<file path="src/rtl/y86_instr_encoder.sv">
// Y86-64 program loader: encodes decoded instruction fields into bytes and writes them one per cycle.
// Latency: first byte one cycle after accept, len+1 cycles per instruction; in_ready low while emitting.
module y86_instr_encoder #(
  parameter int ADDR_W    = 10,
  parameter int MEM_BYTES = 1024
) (
  input  logic              clk,
  input  logic              rst_n,
  input  logic              base_load,
  input  logic [ADDR_W-1:0] base_addr,
  input  logic              in_valid,
  output logic              in_ready,
  input  logic [3:0]        in_icode,
  input  logic [3:0]        in_ifun,
  input  logic [3:0]        in_rA,
  input  logic [3:0]        in_rB,
  input  logic [63:0]       in_valC,
  output logic              mem_we,
  output logic [ADDR_W-1:0] mem_addr,
  output logic [7:0]        mem_wdata,
  output logic              instr_done,
  output logic [ADDR_W-1:0] next_addr,
  output logic              err_invalid,
  output logic              err_overflow
);

  typedef enum logic [0:0] {IDLE, EMIT} state_t;

  localparam logic [ADDR_W:0] MEM_LIM = (ADDR_W+1)'(MEM_BYTES);

  // Zero length marks an icode with no encoding.
  function automatic logic [3:0] instr_len(input logic [3:0] ic);
    case (ic)
      4'h0, 4'h1, 4'h9:       instr_len = 4'd1;
      4'h2, 4'h6, 4'hA, 4'hB: instr_len = 4'd2;
      4'h7, 4'h8:             instr_len = 4'd9;
      4'h3, 4'h4, 4'h5:       instr_len = 4'd10;
      default:                instr_len = 4'd0;
    endcase
  endfunction

  state_t            state_q, state_d;
  logic [ADDR_W:0]   ptr_q, ptr_d;
  logic [3:0]        idx_q, idx_d;
  logic [3:0]        len_q, len_d;
  logic [7:0]        regs_q, regs_d;
  logic [63:0]       valc_q, valc_d;
  logic              mem_we_q, mem_we_d;
  logic [ADDR_W-1:0] mem_addr_q, mem_addr_d;
  logic [7:0]        mem_wdata_q, mem_wdata_d;
  logic              done_q, done_d;
  logic              err_inv_q, err_inv_d;
  logic              err_ovf_q, err_ovf_d;

  logic [3:0]        acc_len;
  logic [ADDR_W:0]   acc_end;
  logic [3:0]        nxt_idx;
  logic [2:0]        vbyte;
  logic [7:0]        nxt_byte;

  always_comb begin
    state_d     = state_q;
    ptr_d       = ptr_q;
    idx_d       = idx_q;
    len_d       = len_q;
    regs_d      = regs_q;
    valc_d      = valc_q;
    mem_we_d    = 1'b0;
    mem_addr_d  = mem_addr_q;
    mem_wdata_d = mem_wdata_q;
    done_d      = 1'b0;
    err_inv_d   = 1'b0;
    err_ovf_d   = 1'b0;

    in_ready = (state_q == IDLE) && !base_load;
    acc_len  = instr_len(in_icode);
    // One extra bit keeps ptr+len from wrapping past the top of memory.
    acc_end  = ptr_q + (ADDR_W+1)'(acc_len);
    nxt_idx  = idx_q + 4'd1;

    // Register byte sits at index 1 unless the format has no register byte (len 9).
    vbyte    = 3'(nxt_idx - ((len_q == 4'd10) ? 4'd2 : 4'd1));
    if (nxt_idx == 4'd1 && len_q != 4'd9) nxt_byte = regs_q;
    else                                   nxt_byte = valc_q[{vbyte, 3'b000} +: 8];

    case (state_q)
      IDLE: begin
        if (base_load) begin
          ptr_d = {1'b0, base_addr};
        end else if (in_valid) begin
          if (acc_len == 4'd0) begin
            err_inv_d = 1'b1;
          end else if (acc_end > MEM_LIM) begin
            err_ovf_d = 1'b1;
          end else begin
            state_d     = EMIT;
            idx_d       = 4'd0;
            len_d       = acc_len;
            regs_d      = {in_rA, in_rB};
            valc_d      = in_valC;
            mem_we_d    = 1'b1;
            mem_addr_d  = ptr_q[ADDR_W-1:0];
            mem_wdata_d = {in_icode, in_ifun};
            done_d      = (acc_len == 4'd1);
          end
        end
      end
      EMIT: begin
        if (idx_q == len_q - 4'd1) begin
          state_d = IDLE;
          ptr_d   = ptr_q + (ADDR_W+1)'(len_q);
        end else begin
          idx_d       = nxt_idx;
          mem_we_d    = 1'b1;
          mem_addr_d  = ptr_q[ADDR_W-1:0] + ADDR_W'(nxt_idx);
          mem_wdata_d = nxt_byte;
          done_d      = (nxt_idx == len_q - 4'd1);
        end
      end
      default: state_d = IDLE;
    endcase
  end

  always_ff @(posedge clk or negedge rst_n) begin
    if (!rst_n) begin
      state_q     <= IDLE;
      ptr_q       <= '0;
      idx_q       <= '0;
      len_q       <= '0;
      regs_q      <= '0;
      valc_q      <= '0;
      mem_we_q    <= 1'b0;
      mem_addr_q  <= '0;
      mem_wdata_q <= '0;
      done_q      <= 1'b0;
      err_inv_q   <= 1'b0;
      err_ovf_q   <= 1'b0;
    end else begin
      state_q     <= state_d;
      ptr_q       <= ptr_d;
      idx_q       <= idx_d;
      len_q       <= len_d;
      regs_q      <= regs_d;
      valc_q      <= valc_d;
      mem_we_q    <= mem_we_d;
      mem_addr_q  <= mem_addr_d;
      mem_wdata_q <= mem_wdata_d;
      done_q      <= done_d;
      err_inv_q   <= err_inv_d;
      err_ovf_q   <= err_ovf_d;
    end
  end

  // A pointer of exactly MEM_BYTES reads back as its low ADDR_W bits.
  assign next_addr    = ptr_q[ADDR_W-1:0];
  assign mem_we       = mem_we_q;
  assign mem_addr     = mem_addr_q;
  assign mem_wdata    = mem_wdata_q;
  assign instr_done   = done_q;
  assign err_invalid  = err_inv_q;
  assign err_overflow = err_ovf_q;

endmodule

</file>
<file path="config.mk">
export PLATFORM = ihp-sg13g2
export DESIGN_NAME = y86_instr_encoder
export DESIGN_NICKNAME = d
export VERILOG_FILES = /design/src/rtl/y86_instr_encoder.sv
export SDC_FILE = /design/constraint.sdc
export NUM_CORES = 1
export LEC_CHECK = 0
export BUFFER_PORTS_ARGS = -buffer_cell sg13g2_buf_2
export CORE_UTILIZATION = 26
export DETAILED_ROUTE_END_ITERATION = 10
export GPL_TIMING_DRIVEN = 0
export PLACE_DENSITY = 0.55
export SETUP_SLACK_MARGIN = 0.05
export SYNTH_ARGS = -nofsm -noshare
export SYNTH_HDL_FRONTEND = slang
export SYNTH_SLANG_ARGS = --single-unit
export TNS_END_PERCENT = 1
</file>
<file path="constraint.sdc">
create_clock -name clk -period 1.7 [get_ports clk]
set_input_delay 0.17 -clock clk [delete_from_list [all_inputs] [get_ports clk]]
set_output_delay 0.17 -clock clk [all_outputs]
set_load 0.05 [all_outputs]
</file>
**Word level (Yosys, flattened, before mapping)**

Memory sizes are Yosys's and may differ from the RTL's.
Cells that the tools add are included.

- Bits in writable memories: 0
- Latch bits: 0
- Bits in registers: 113
- Memories kept: 1
- ROM bits: 48

- Multipliers: 0
- $lt $le $gt $ge: 1
- Add/subtract/negate cells: 6
- Bitwise gates (word level): 4
- Divide/modulo/power cells: 0
- Mux-type cells: 44
- Reductions and logical operators: 7
- Equality and inequality tests: 13
- Shift operators: 1

Memory list:

| memory | depth | width | rd ports | clocked after memory_dff | write ports | line | RTL |
|---|---|---|---|---|---|---|---|
| (no name shown) | 16 | 3 | 1 | 0 | 0 | 33 | `case (ic)` |

Operators with widths:

| operator | number |
|---|---|
| $shiftx 64x7->8 | 1 |
| $mux 10 | 5 |
| $mux 8 | 6 |
| $add 11x4->11 | 2 |
| $mux 11 | 2 |
| $pmux 11 s2 | 1 |
| $mux 4 | 5 |
| $pmux 10 s2 | 1 |
| $mux 1 | 19 |
| $pmux 8 s2 | 1 |
| $ne 2x2->1 const B | 6 |
| $gt 11x11->1 const B | 1 |
| $add 10x4->10 | 1 |
| $reduce_and 5->1 | 2 |
| $eq 4x1->1 const B | 2 |
| $eq 4x4->1 | 2 |
| $pmux 4 s2 | 1 |
| $add 4x1->4 const B | 1 |
| $eq 4x4->1 const B | 1 |
| $logic_not 4->1 | 1 |
| $ne 4x4->1 const B | 1 |
| $not 1->1 | 4 |
| $pmux 1 s2 | 2 |
| $sub 4x1->4 const B | 1 |
| 6 further kinds | 7 |

**Longest topological paths before layout**

Gate-level depths: netlist of the first run.
An unclocked memory read counts as a cell.

- Word-level depth: 8
- Depth in mapped cells: 13
- Depth with buffers taken out: 8

**Worst setup path before layout of the first run**

No wires, ideal clock.

- Path kind: register -> register
- Start point: reg mem_we (netlist name)
- End point: reg len_q[3]
- Path slack: -0.050 ns
- Library setup time: 0.122 ns
- Data arrival time: 1.628 ns
- Period minus slack after synthesis: 1.750 ns
- Cell stages (with the launch flop): 9
- Cell sequence: dfrbpq_1 -> buf_1 -> nor2_1 -> nand3_1 -> a221oi_1 -> buf_4 -> buf_16 -> buf_16 -> mux2_1

RTL lines:

| item | line | RTL |
|---|---|---|
| end signal: assignment | 142 | `len_q <= len_d;` |
| end: declaration | 45 | `logic [3:0] len_q, len_d;` |

**Worst setup path after layout of the first run**

- Start point: in in_icode[2]
- End point: reg valc_q[47]

- Longest elaborated chain between the ends: 5
- Elaborated cells on any way between the ends: 7
- Those cells by class: add/sub (1); order compare (1); bitwise (2); reduce/logical (2); memory (1)

RTL lines:

| item | line | RTL |
|---|---|---|
| start: declaration | 13 | `input logic [3:0] in_icode,` |
| $mem_v2 16x3 (*) | -- |  |
| $add 11x4->11 | 78 | `acc_end = ptr_q + (ADDR_W+1)'(acc_len);` |
| $gt 11x11->1 | 93 | `end else if (acc_end > MEM_LIM) begin` |
| $not 1->1 (no line) | -- |  |
| $reduce_and 5->1 (no line) (*) | -- |  |
| end signal: assignment | 144 | `valc_q <= valc_d;` |
| end: declaration | 47 | `logic [63:0] valc_q, valc_d;` |

Mark *: on every way between the ends. The rest lies on a longest branch, timed or not.
A chain may end at the register's enable or synchronous reset.

==> results.md, run 1 <==
* Hold Crit Start: in_valC[52]
* Initial antenna violation count at 0
* Final Max Slew Viols at 0
* Initial DRC count at 200
* Worst VDD drop at 28.1 mV
* Max-fanout violation count at 1
* Synthesis-stage register bit count at 112
* Slowest stage delay, CP at 290 ps
* Startpoint Class: input port
* Final Util at 34.2%
* Synth Flop Type: dfrbpq_1
* GRT Total Usage at 6.59%
* Via count at 5546
* Metal3 WL post-DR at 14800 µm
* Die Span X at 250 µm
* Clock root buffer: buf_8
* Hold path depth at 2
* Cell area after layout at 0.0155 mm²
* Violated checks: fanout limit, setup timing
* Core area at 0.0454 mm²
* Syn Std Cell Area at 0.0120 mm²
* Post-synth top area share at 45.6%
* Worst reg2reg startpoint: ptr_q[6]
* WL final at 31200 µm
* I/O Buffers at 125
* Metal4 WL at 650 µm
* Die Height at 250 µm
* Synth area leader: dfrbpq_1
* Synth cell types at 39
* Critical path data arrival time at 2340 ps
* WHS Endpoint: valc_q[52]
* RSZ-0062 raised after global routing: yes
* Mean Syn Cell Area at 18.4 µm²
* FF-to-FF path depth at 16
* # DRC at 0
* # diodes at 0
* Most numerous cell on the critical path: buf_16
* Syn-to-layout area delta at 29.1%
* Critical setup path kind: in -> reg
* Min-Delay Path Class: in -> reg
* Max Cap Violations at 0
* Pwr dens at 908 mW/mm²
* Power consumption at 14.1 mW
* Clock-pin slew on the worst setup and hold paths at 30 ps
* Leakage at 1980 nW
* DIE AREA at 0.0626 mm²
* CTS tree: built
* Slowest-stage cell, CP: a221oi_1
* Pin count of the biggest net entering global routing at 17
* CP cell instances: buf_2 > buf_16 > buf_2 > nor2b_2 > a22oi_1 > buf_4 > nand4_1 > mux2_1 > a22oi_1 > o21ai_1 > a221oi_1 > buf_4 > buf_16 > buf_16 > buf_16 > buf_16 > buf_8 > mux2_1
* Initial Utilization at 26.5%
* CTS max path bufs at 2
* Clock Skew at 26.8 ps
* Final period utilization at 126%
* Routed wire per std cell at 34.8 µm
* Peak Freq at 0.468 GHz
* Setup Total Neg Slack at -29590 ps
* WL Metal2 at 15700 µm
* First-pass GRT wire length at 44800 µm
* Hold Slack at 51.2 ps
* Cell Area, Placed at 0.0136 mm²
* Crit path buf inv count at 10
* Critical Path RT at 1900 ps
* Outcome: finished with violations
* Row count at 56
* Detailed Place HPWL at 25200 µm
* Via/cell ratio at 6.18
* Vias in the first global route at 5881
* 1st-pass router iterations at 4
* Fillers at 2958
* Sequential fraction of the synthesis area at 45.6%
* Commonest cells post-synth: dfrbpq_1, mux2_1, o21ai_1
* Num tapcells at 0
* RR Endpoint: valc_q[47]
* IO Count at 127
* YS warnings at 1
* Final ANT Viol Nets at 0
* Slew @ Worst Pin at 307 ps
* Delay-heaviest family, CP: buffers and inverters
* Post-synthesis cell count at 653
* Ranking of synthesized cells by area: dfrbpq_1, mux2_1, o21ai_1, a21oi_1, buf_16
* Layout Nets at 993
* Crit end category: register
* Num CTS Buffers at 17
* Placer's final routability congestion estimate at 0.523
* Final worst slack at -437 ps
* Final Setup Violations at 99
* Most common cell in the netlist: dfrbpq_1
* Worst-path fanout max at 8
* R2R Setup Slk at -430 ps
* Share of post-route cells with drive strength above 1 at 26.4%
* Clock sink count at 112
* Final Hold Fails at 0
* Relative max-transition margin at 87.8%
* Minimum clock period at 2140 ps
* GRT Residual Overflow at 0
* Mapped Nets at 747
* Worst-Skew Late Latency at 320 ps
* CTS H-tree depth at 4
==> registers in the layout, summed over array words and instances, names as in the netlist, 3 cells and up <==
signal and count:
regs_q 8, mem_wdata 8, ptr_q 11, idx_q 4, len_q 3, valc_q 64
mem_addr 10
==> layout by cell type, fill, tap and decap left out, types with 19 or more instances in the layout <==
master | synthesis | layout
a21oi_1 | 42 | 40
buf_1 | 32 | 75
buf_16 | 7 | 34
buf_2 | 8 | 143
dfrbpq_1 | 112 | 108
dlygate4sd3_1 | 0 | 26
inv_1 | 20 | 20
mux2_1 | 105 | 105
nand2_1 | 38 | 36
nand2b_1 | 24 | 24
nand3_1 | 20 | 20
nor2b_1 | 19 | 19
o21ai_1 | 74 | 74
==> per-layer routing <==
metal	GRT usage (%)	vias to the layer above	share of wire [%]
Metal5	0	-	0.0064
Metal4	0.104	2	2.1
Metal3	11.5	85	47
Metal2	15.1	2582	51
Metal1	-	2877	-
==> worst max-delay path by stage <==
stage	to	from	cells after the start
2_1_floorplan	len_q[3]	in_icode[3]	13
3_3_place_gp	valc_q[50]	in_icode[2]	14
3_5_place_dp	valc_q[50]	in_icode[2]	17
4_1_cts	len_q[0]	ptr_q[6]	15
5_1_grt	valc_q[51]	ptr_q[4]	14
6_report	valc_q[47]	in_icode[2]	18
==> report_power, final <==
group          internal (mW)  switching [mW]
Combinational           3.02            3.07
Clock                   1.41           0.780
Sequential              5.33           0.485
Total                   9.77            4.34
==> cells by family after synthesis <==
kind of cell	after synthesis	share of synthesized area (%)
flops	112	45.6
compound gates	148	12.1
xor+xnor	19	2.29
buf+inv	88	8.94
mux	115	18.1
simple gates	171	13.0
==> through the flow <==
step,std cells,setup slack (ps)
after floorplan,653,50.2
after global placement,778,-389
after detailed placement,835,-1490
after CTS,867,-360
after global routing,897,-563
final,897,-437
==> final cells by class <==
cell class                 count  area (µm²)  share of cell area (%)
sequential                   112        5490                    35.4
multi-input combinational    453        5490                    35.3
buffer                        64         956                    6.15
inverter                      22         134                   0.864
clock buffer                  17         749                    4.82
timing repair buffer         229        2710                    17.5
==> repair_timing <==
action,in CTS,in global routing
pin swaps,17,6
hold buffers,1,25
endpoints found under the setup margin,110,110
setup buffers,15,6
gates resized for setup,75,13
endpoints found under the hold margin,1,25
Note: power is estimated with default switching activity, not from simulation.
==> run 2, diff against run 1 <==
Settings changed: PLACE_DENSITY 0.55 to unset, SKIP_CTS_REPAIR_TIMING set to 1.
==> run 2 against run 1 <==
The flow still finishes with violations (fanout limit, setup timing). Routed wire length down 2.8%. Sequential share of layout area increased by 1.3 points. Critical path depth shrank 3. Die area stayed put. Non-clock buffer count decreased by 32. Maximum frequency rose by 3.5%. Critical path type is now reg -> reg. Critical endpoint is now len_q[0]. Largest cell class is now multi-input gates.
==> results.md, run 2 (synthesized netlist as in run 1, its figures left out) <==
* Outcome: finished with violations
* Violated checks: fanout limit, setup timing
* Initial Utilization at 26.5%
* Most frequent cells in the layout: buf_2, dfrbpq_1, mux2_1, buf_1, o21ai_1
* Clock root buffer: buf_8
* Max reg flops at 64
* Pwr dens at 935 mW/mm²
* IO Count at 127
* Clk network pwr share at 15.7%
* Via count at 5449
* Combinational Power Share at 42.6%
* Core area at 0.0454 mm²
* Psw at 4.34 mW
* Initial DRC count at 307
* Clock sink count at 112
* Vias in the first global route at 5893
* Startpoint Class: register
* Via/cell ratio at 6.30
* Pin count of the biggest net entering global routing at 17
* Placer's final routability congestion estimate at 0.521
* Row count at 56
* Crit end category: register
* GRT Total Usage at 6.36%
* Worst-Skew Late Latency at 300 ps
* DIE AREA at 0.0626 mm²
* Power consumption at 14.0 mW
* Worst VDD drop at 9.55 mV
* Final Max Slew Viols at 0
* Die Span X at 250 µm
* Minimum clock period at 2070 ps
* First-pass GRT wire length at 43700 µm
* # diodes at 0
* Most flops, register: valc_q
* Final ANT Viol Nets at 0
* Pre-CTS WS at -1370 ps
* CTS max path bufs at 2
* Max Cap Violations at 0
* Die Height at 250 µm
* Peak Freq at 0.484 GHz
* Cells after DPL at 835
* I/O Buffers at 125
* R2R Setup Slk at -370 ps
* Detailed Place HPWL at 24500 µm
* Slew @ Worst Pin at 282 ps
* Routed wire per std cell at 35.0 µm
* Critical Path RT at 1880 ps
* Clock-pin slew on the worst setup and hold paths at 30 ps
* Final period utilization at 122%
* Clock Skew at 9.81 ps
* Num tapcells at 0
* CTS H-tree depth at 4
* Relative max-transition margin at 88.7%
* WL final at 30300 µm
* Worst-path fanout max at 8
* Critical setup path kind: reg -> reg
* Sw frac at 31.0%
* Syn-to-layout area delta at 24.5%
* Reg power frac at 41.7%
* Initial antenna violation count at 0
* CTS tree: built
* Commonest non-fill, non-tap cell in the layout: buf_2
* Internal at 9.67 mW
* Layout Nets at 961
* Min-Delay Path Class: in -> reg
* Leakage at 2010 nW
* Hold Slack at 34.2 ps
* Max-fanout violation count at 1
* Final Setup Violations at 97
* Share of post-route cells with drive strength above 1 at 27.1%
* GRT Residual Overflow at 0
* Final Hold Fails at 0
* Critical path data arrival time at 2240 ps
* # DRC at 0
* Num CTS Buffers at 17
* 1st-pass router iterations at 4
* RSZ-0062 raised after global routing: yes
* Final worst slack at -366 ps
* Finished Layout Cells at 865
run 2: changes by cell type in the layout (fill, tap and decap cells not counted), moves of 2 or more:
| cell | delta |
|---|---|
| buf_8 | -2 |
| dlygate4sd3_1 | -26 |
| buf_16 | -2 |
| buf_2 | -5 |
| buf_4 | +4 |
run 2: path summary, 6_finish.rpt:
kind	start	to	cells past startpoint
worst max-delay path	ptr_q[6]	len_q[0]	15
worst max register to register	ptr_q[6]	len_q[0]	15
worst min-delay path	base_addr[5]	ptr_q[5]	3
worst min register to register	valc_q[15]	valc_q[15]	1
max in group asynchronous	rst_n	valc_q[38]	4
min in group asynchronous	rst_n	valc_q[46]	2
run 2: stage by stage:
| step | util (%) | TNS, ps | area [µm²] |
|---|---|---|---|
| 3_5_place_dp | 29.9 | -92520 | 13600 |
| 4_1_cts | 31.6 | -83850 | 14300 |
| 5_1_grt | 33.0 | -35930 | 15000 |
| 2_1_floorplan | - | 0 | 12000 |
| 3_3_place_gp | 29.0 | -34850 | 13200 |
| 6_report | 33.0 | -28210 | 15000 |
run 2: critical path: stages (launching register included):
cell      delay, ps
dfrbpq_2        200
buf_8            80
buf_16           70
nand2b_2         90
nand4_1         120
a21o_1          130
mux2_2          140
a22oi_1          90
o21ai_1         100
a221oi_1        280
buf_4           190
buf_16           80
buf_16           80
buf_16           70
buf_16           70
mux2_1          150
run 2: final cells by class:
class | instances | area (µm²)
multi-input cells | 453 | 5500
plain buffers | 66 | 967
flip-flops and latches | 112 | 5490
clock buffers | 17 | 749
inverters | 22 | 127
fillers | 2937 | 30400
repair buffers | 195 | 2140
run 2: power by group through the flow:
stage          clock network [mW]  registers (mW)  logic [mW]
2_1_floorplan                   0            6.03        3.71
5_1_grt                      2.33            5.95        6.41
6_report                     2.20            5.84        5.96
4_1_cts                      2.23            5.86        5.49
3_5_place_dp                    0            5.89        5.47
3_3_place_gp                    0            5.87        5.23
run 2: layer usage:
metal,vias to the layer above,part of all wire (%),wire (µm),GRT usage [%]
Metal5,-,0,0,0
Metal4,0,3.1,940,0.104
Metal3,130,48,14500,11.0
Metal2,2510,49,14900,14.6
Metal1,2809,-,-,-
==> run 3, diff against run 2 <==
Settings changed: BUFFER_PORTS_ARGS -buffer_cell sg13g2_buf_2 to unset, DONT_BUFFER_PORTS set to 1.
==> run 3 against run 2 <==
Clock skew grew 1.9 ps. Clock-buffer cell count is the same. The run ends with hold timing, fanout limit, setup timing unresolved. Critical endpoint is now regs_q[3]. Setup slack lost 74 ps.
==> results.md, run 3 (synthesized netlist as in run 1, its figures left out) <==
* Worst reg2reg startpoint: ptr_q[6]
* Clock root buffer: buf_8
* Cell area after layout at 0.0149 mm²
* Slowest stage delay, CP at 300 ps
* Num tapcells at 0
* Clock-pin slew on the worst setup and hold paths at 30 ps
* Crit path buf inv count at 7
* Min-Delay Path Class: in -> async
* CP cell instances: buf_8 > buf_16 > nand2b_2 > nand4_1 > a21o_1 > mux2_2 > a22oi_1 > o21ai_1 > a221oi_1 > buf_4 > buf_16 > buf_16 > buf_16 > buf_16 > mux2_1
* Via/cell ratio at 6.61
* Final worst slack at -440 ps
* Share of post-route cells with drive strength above 1 at 14.2%
* Via count at 5246
* Clock sink count at 112
* Worst-path fanout max at 8
* WL final at 30000 µm
* Startpoint Class: register
* Initial Utilization at 26.5%
* Layout Nets at 890
* Hold Slack at -16.0 ps
* Most flops, register: valc_q
* Worst VDD drop at 19.1 mV
* Max Cap Violations at 0
* Pin count of the biggest net entering global routing at 113
* Final ANT Viol Nets at 0
* Pwr dens at 923 mW/mm²
* IO Count at 127
* Crit end category: register
* CTS tree: built
* Outcome: finished with violations
* Initial DRC count at 260
* Metal3 WL post-DR at 13800 µm
* Final period utilization at 126%
* 1st-pass router iterations at 4
* Final Hold Fails at 26
* Vias in the first global route at 5300
* Syn-to-layout area delta at 23.9%
* Routed wire per std cell at 37.8 µm
* I/O Buffers at 0
* Metal4 WL at 925 µm
* Most numerous cell on the critical path: buf_16
* Final Setup Violations at 97
* Die Height at 250 µm
* Cell Area, Placed at 0.0123 mm²
* # DRC at 0
* RR Endpoint: regs_q[3]
* Critical Path RT at 1870 ps
* Worst-Skew Late Latency at 300 ps
* Most frequent cells in the layout: dfrbpq_1, mux2_1, dlygate4sd3_1, o21ai_1, buf_1
* Leakage at 2030 nW
* Critical setup path kind: reg -> reg
* GRT Total Usage at 6.11%
* Slowest-stage cell, CP: a221oi_1
* Row count at 56
* Final Util at 32.8%
* Critical path data arrival time at 2310 ps
* Max reg flops at 64
* Placer's final routability congestion estimate at 0.520
* Num CTS Buffers at 17
* RSZ-0062 raised after global routing: yes
* Relative max-transition margin at 86.5%
* First-pass GRT wire length at 41500 µm
* Power consumption at 13.8 mW
* CTS max path bufs at 2
* Violated checks: hold timing, fanout limit, setup timing
* FF-to-FF path depth at 15
* Delay-heaviest family, CP: compound AO/OA/AOI/OAI gates
* Clock Skew at 11.7 ps
* Commonest non-fill, non-tap cell in the layout: dfrbpq_1
* R2R Setup Slk at -440 ps
* Detailed Place HPWL at 23200 µm
* WL Metal2 at 15300 µm
* Initial antenna violation count at 0
* Minimum clock period at 2140 ps
* DIE AREA at 0.0626 mm²
* Pre-CTS WS at -1280 ps
* CTS H-tree depth at 4
* Slew @ Worst Pin at 339 ps
* Setup Total Neg Slack at -32060 ps
* Core area at 0.0454 mm²
* Peak Freq at 0.467 GHz
* Final Max Slew Viols at 0
* GRT Residual Overflow at 0
* Die Span X at 250 µm
* # diodes at 0
* Fillers at 2879
* Max-fanout violation count at 1
-- run 3: per-layer routing --
layer	track usage [%]	share of wire, %	up-vias
Metal4	0.292	3.1	0
Metal1	-	-	2671
Metal3	10.5	46	109
Metal5	0	0	-
Metal2	14.0	51	2466
-- run 3: worst max-delay path by stage --
stage                start         end  slack (ps)  cells after the start
4_1_cts           ptr_q[6]  valc_q[51]       -1290                     15
5_1_grt           ptr_q[6]   regs_q[3]        -560                     15
3_3_place_gp        mem_we  valc_q[48]        -370                      8
3_5_place_dp   in_icode[3]  valc_q[51]       -1280                     16
2_1_floorplan  in_icode[3]    len_q[3]          50                     13
6_report          ptr_q[6]   regs_q[3]        -440                     15
-- run 3: cell type report --
cell class | instances | area [µm²] | share of cell area [%]
buffer | 66 | 971 | 6.51
clock buffer | 17 | 749 | 5.02
inverter | 22 | 127 | 0.852
multi-input combinational | 453 | 5520 | 37.0
sequential | 112 | 5490 | 36.8
timing repair buffer | 124 | 2060 | 13.8
-- run 3: worst reg2reg max path: cells and delay by family (launching register included) --
kind | cells | stage delay (ps)
flops | 1 | 200
simple gates | 2 | 200
mux | 2 | 300
compound gates | 4 | 670
buf+inv | 7 | 660
-- run 3: metrics by stage --
stage	hold WS (ps)	std cells
after floorplan	266	653
after global placement	271	653
after detailed placement	274	690
after CTS	-52.4	707
after global routing	-2.02	794
final	-16.0	794
-- run 3: power by group --
part	total, mW	switching, mW	internal (mW)
clock network	2.20	0.791	1.41
registers	6.26	0.923	5.33
logic	5.31	2.54	2.77
total	13.8	4.25	9.52
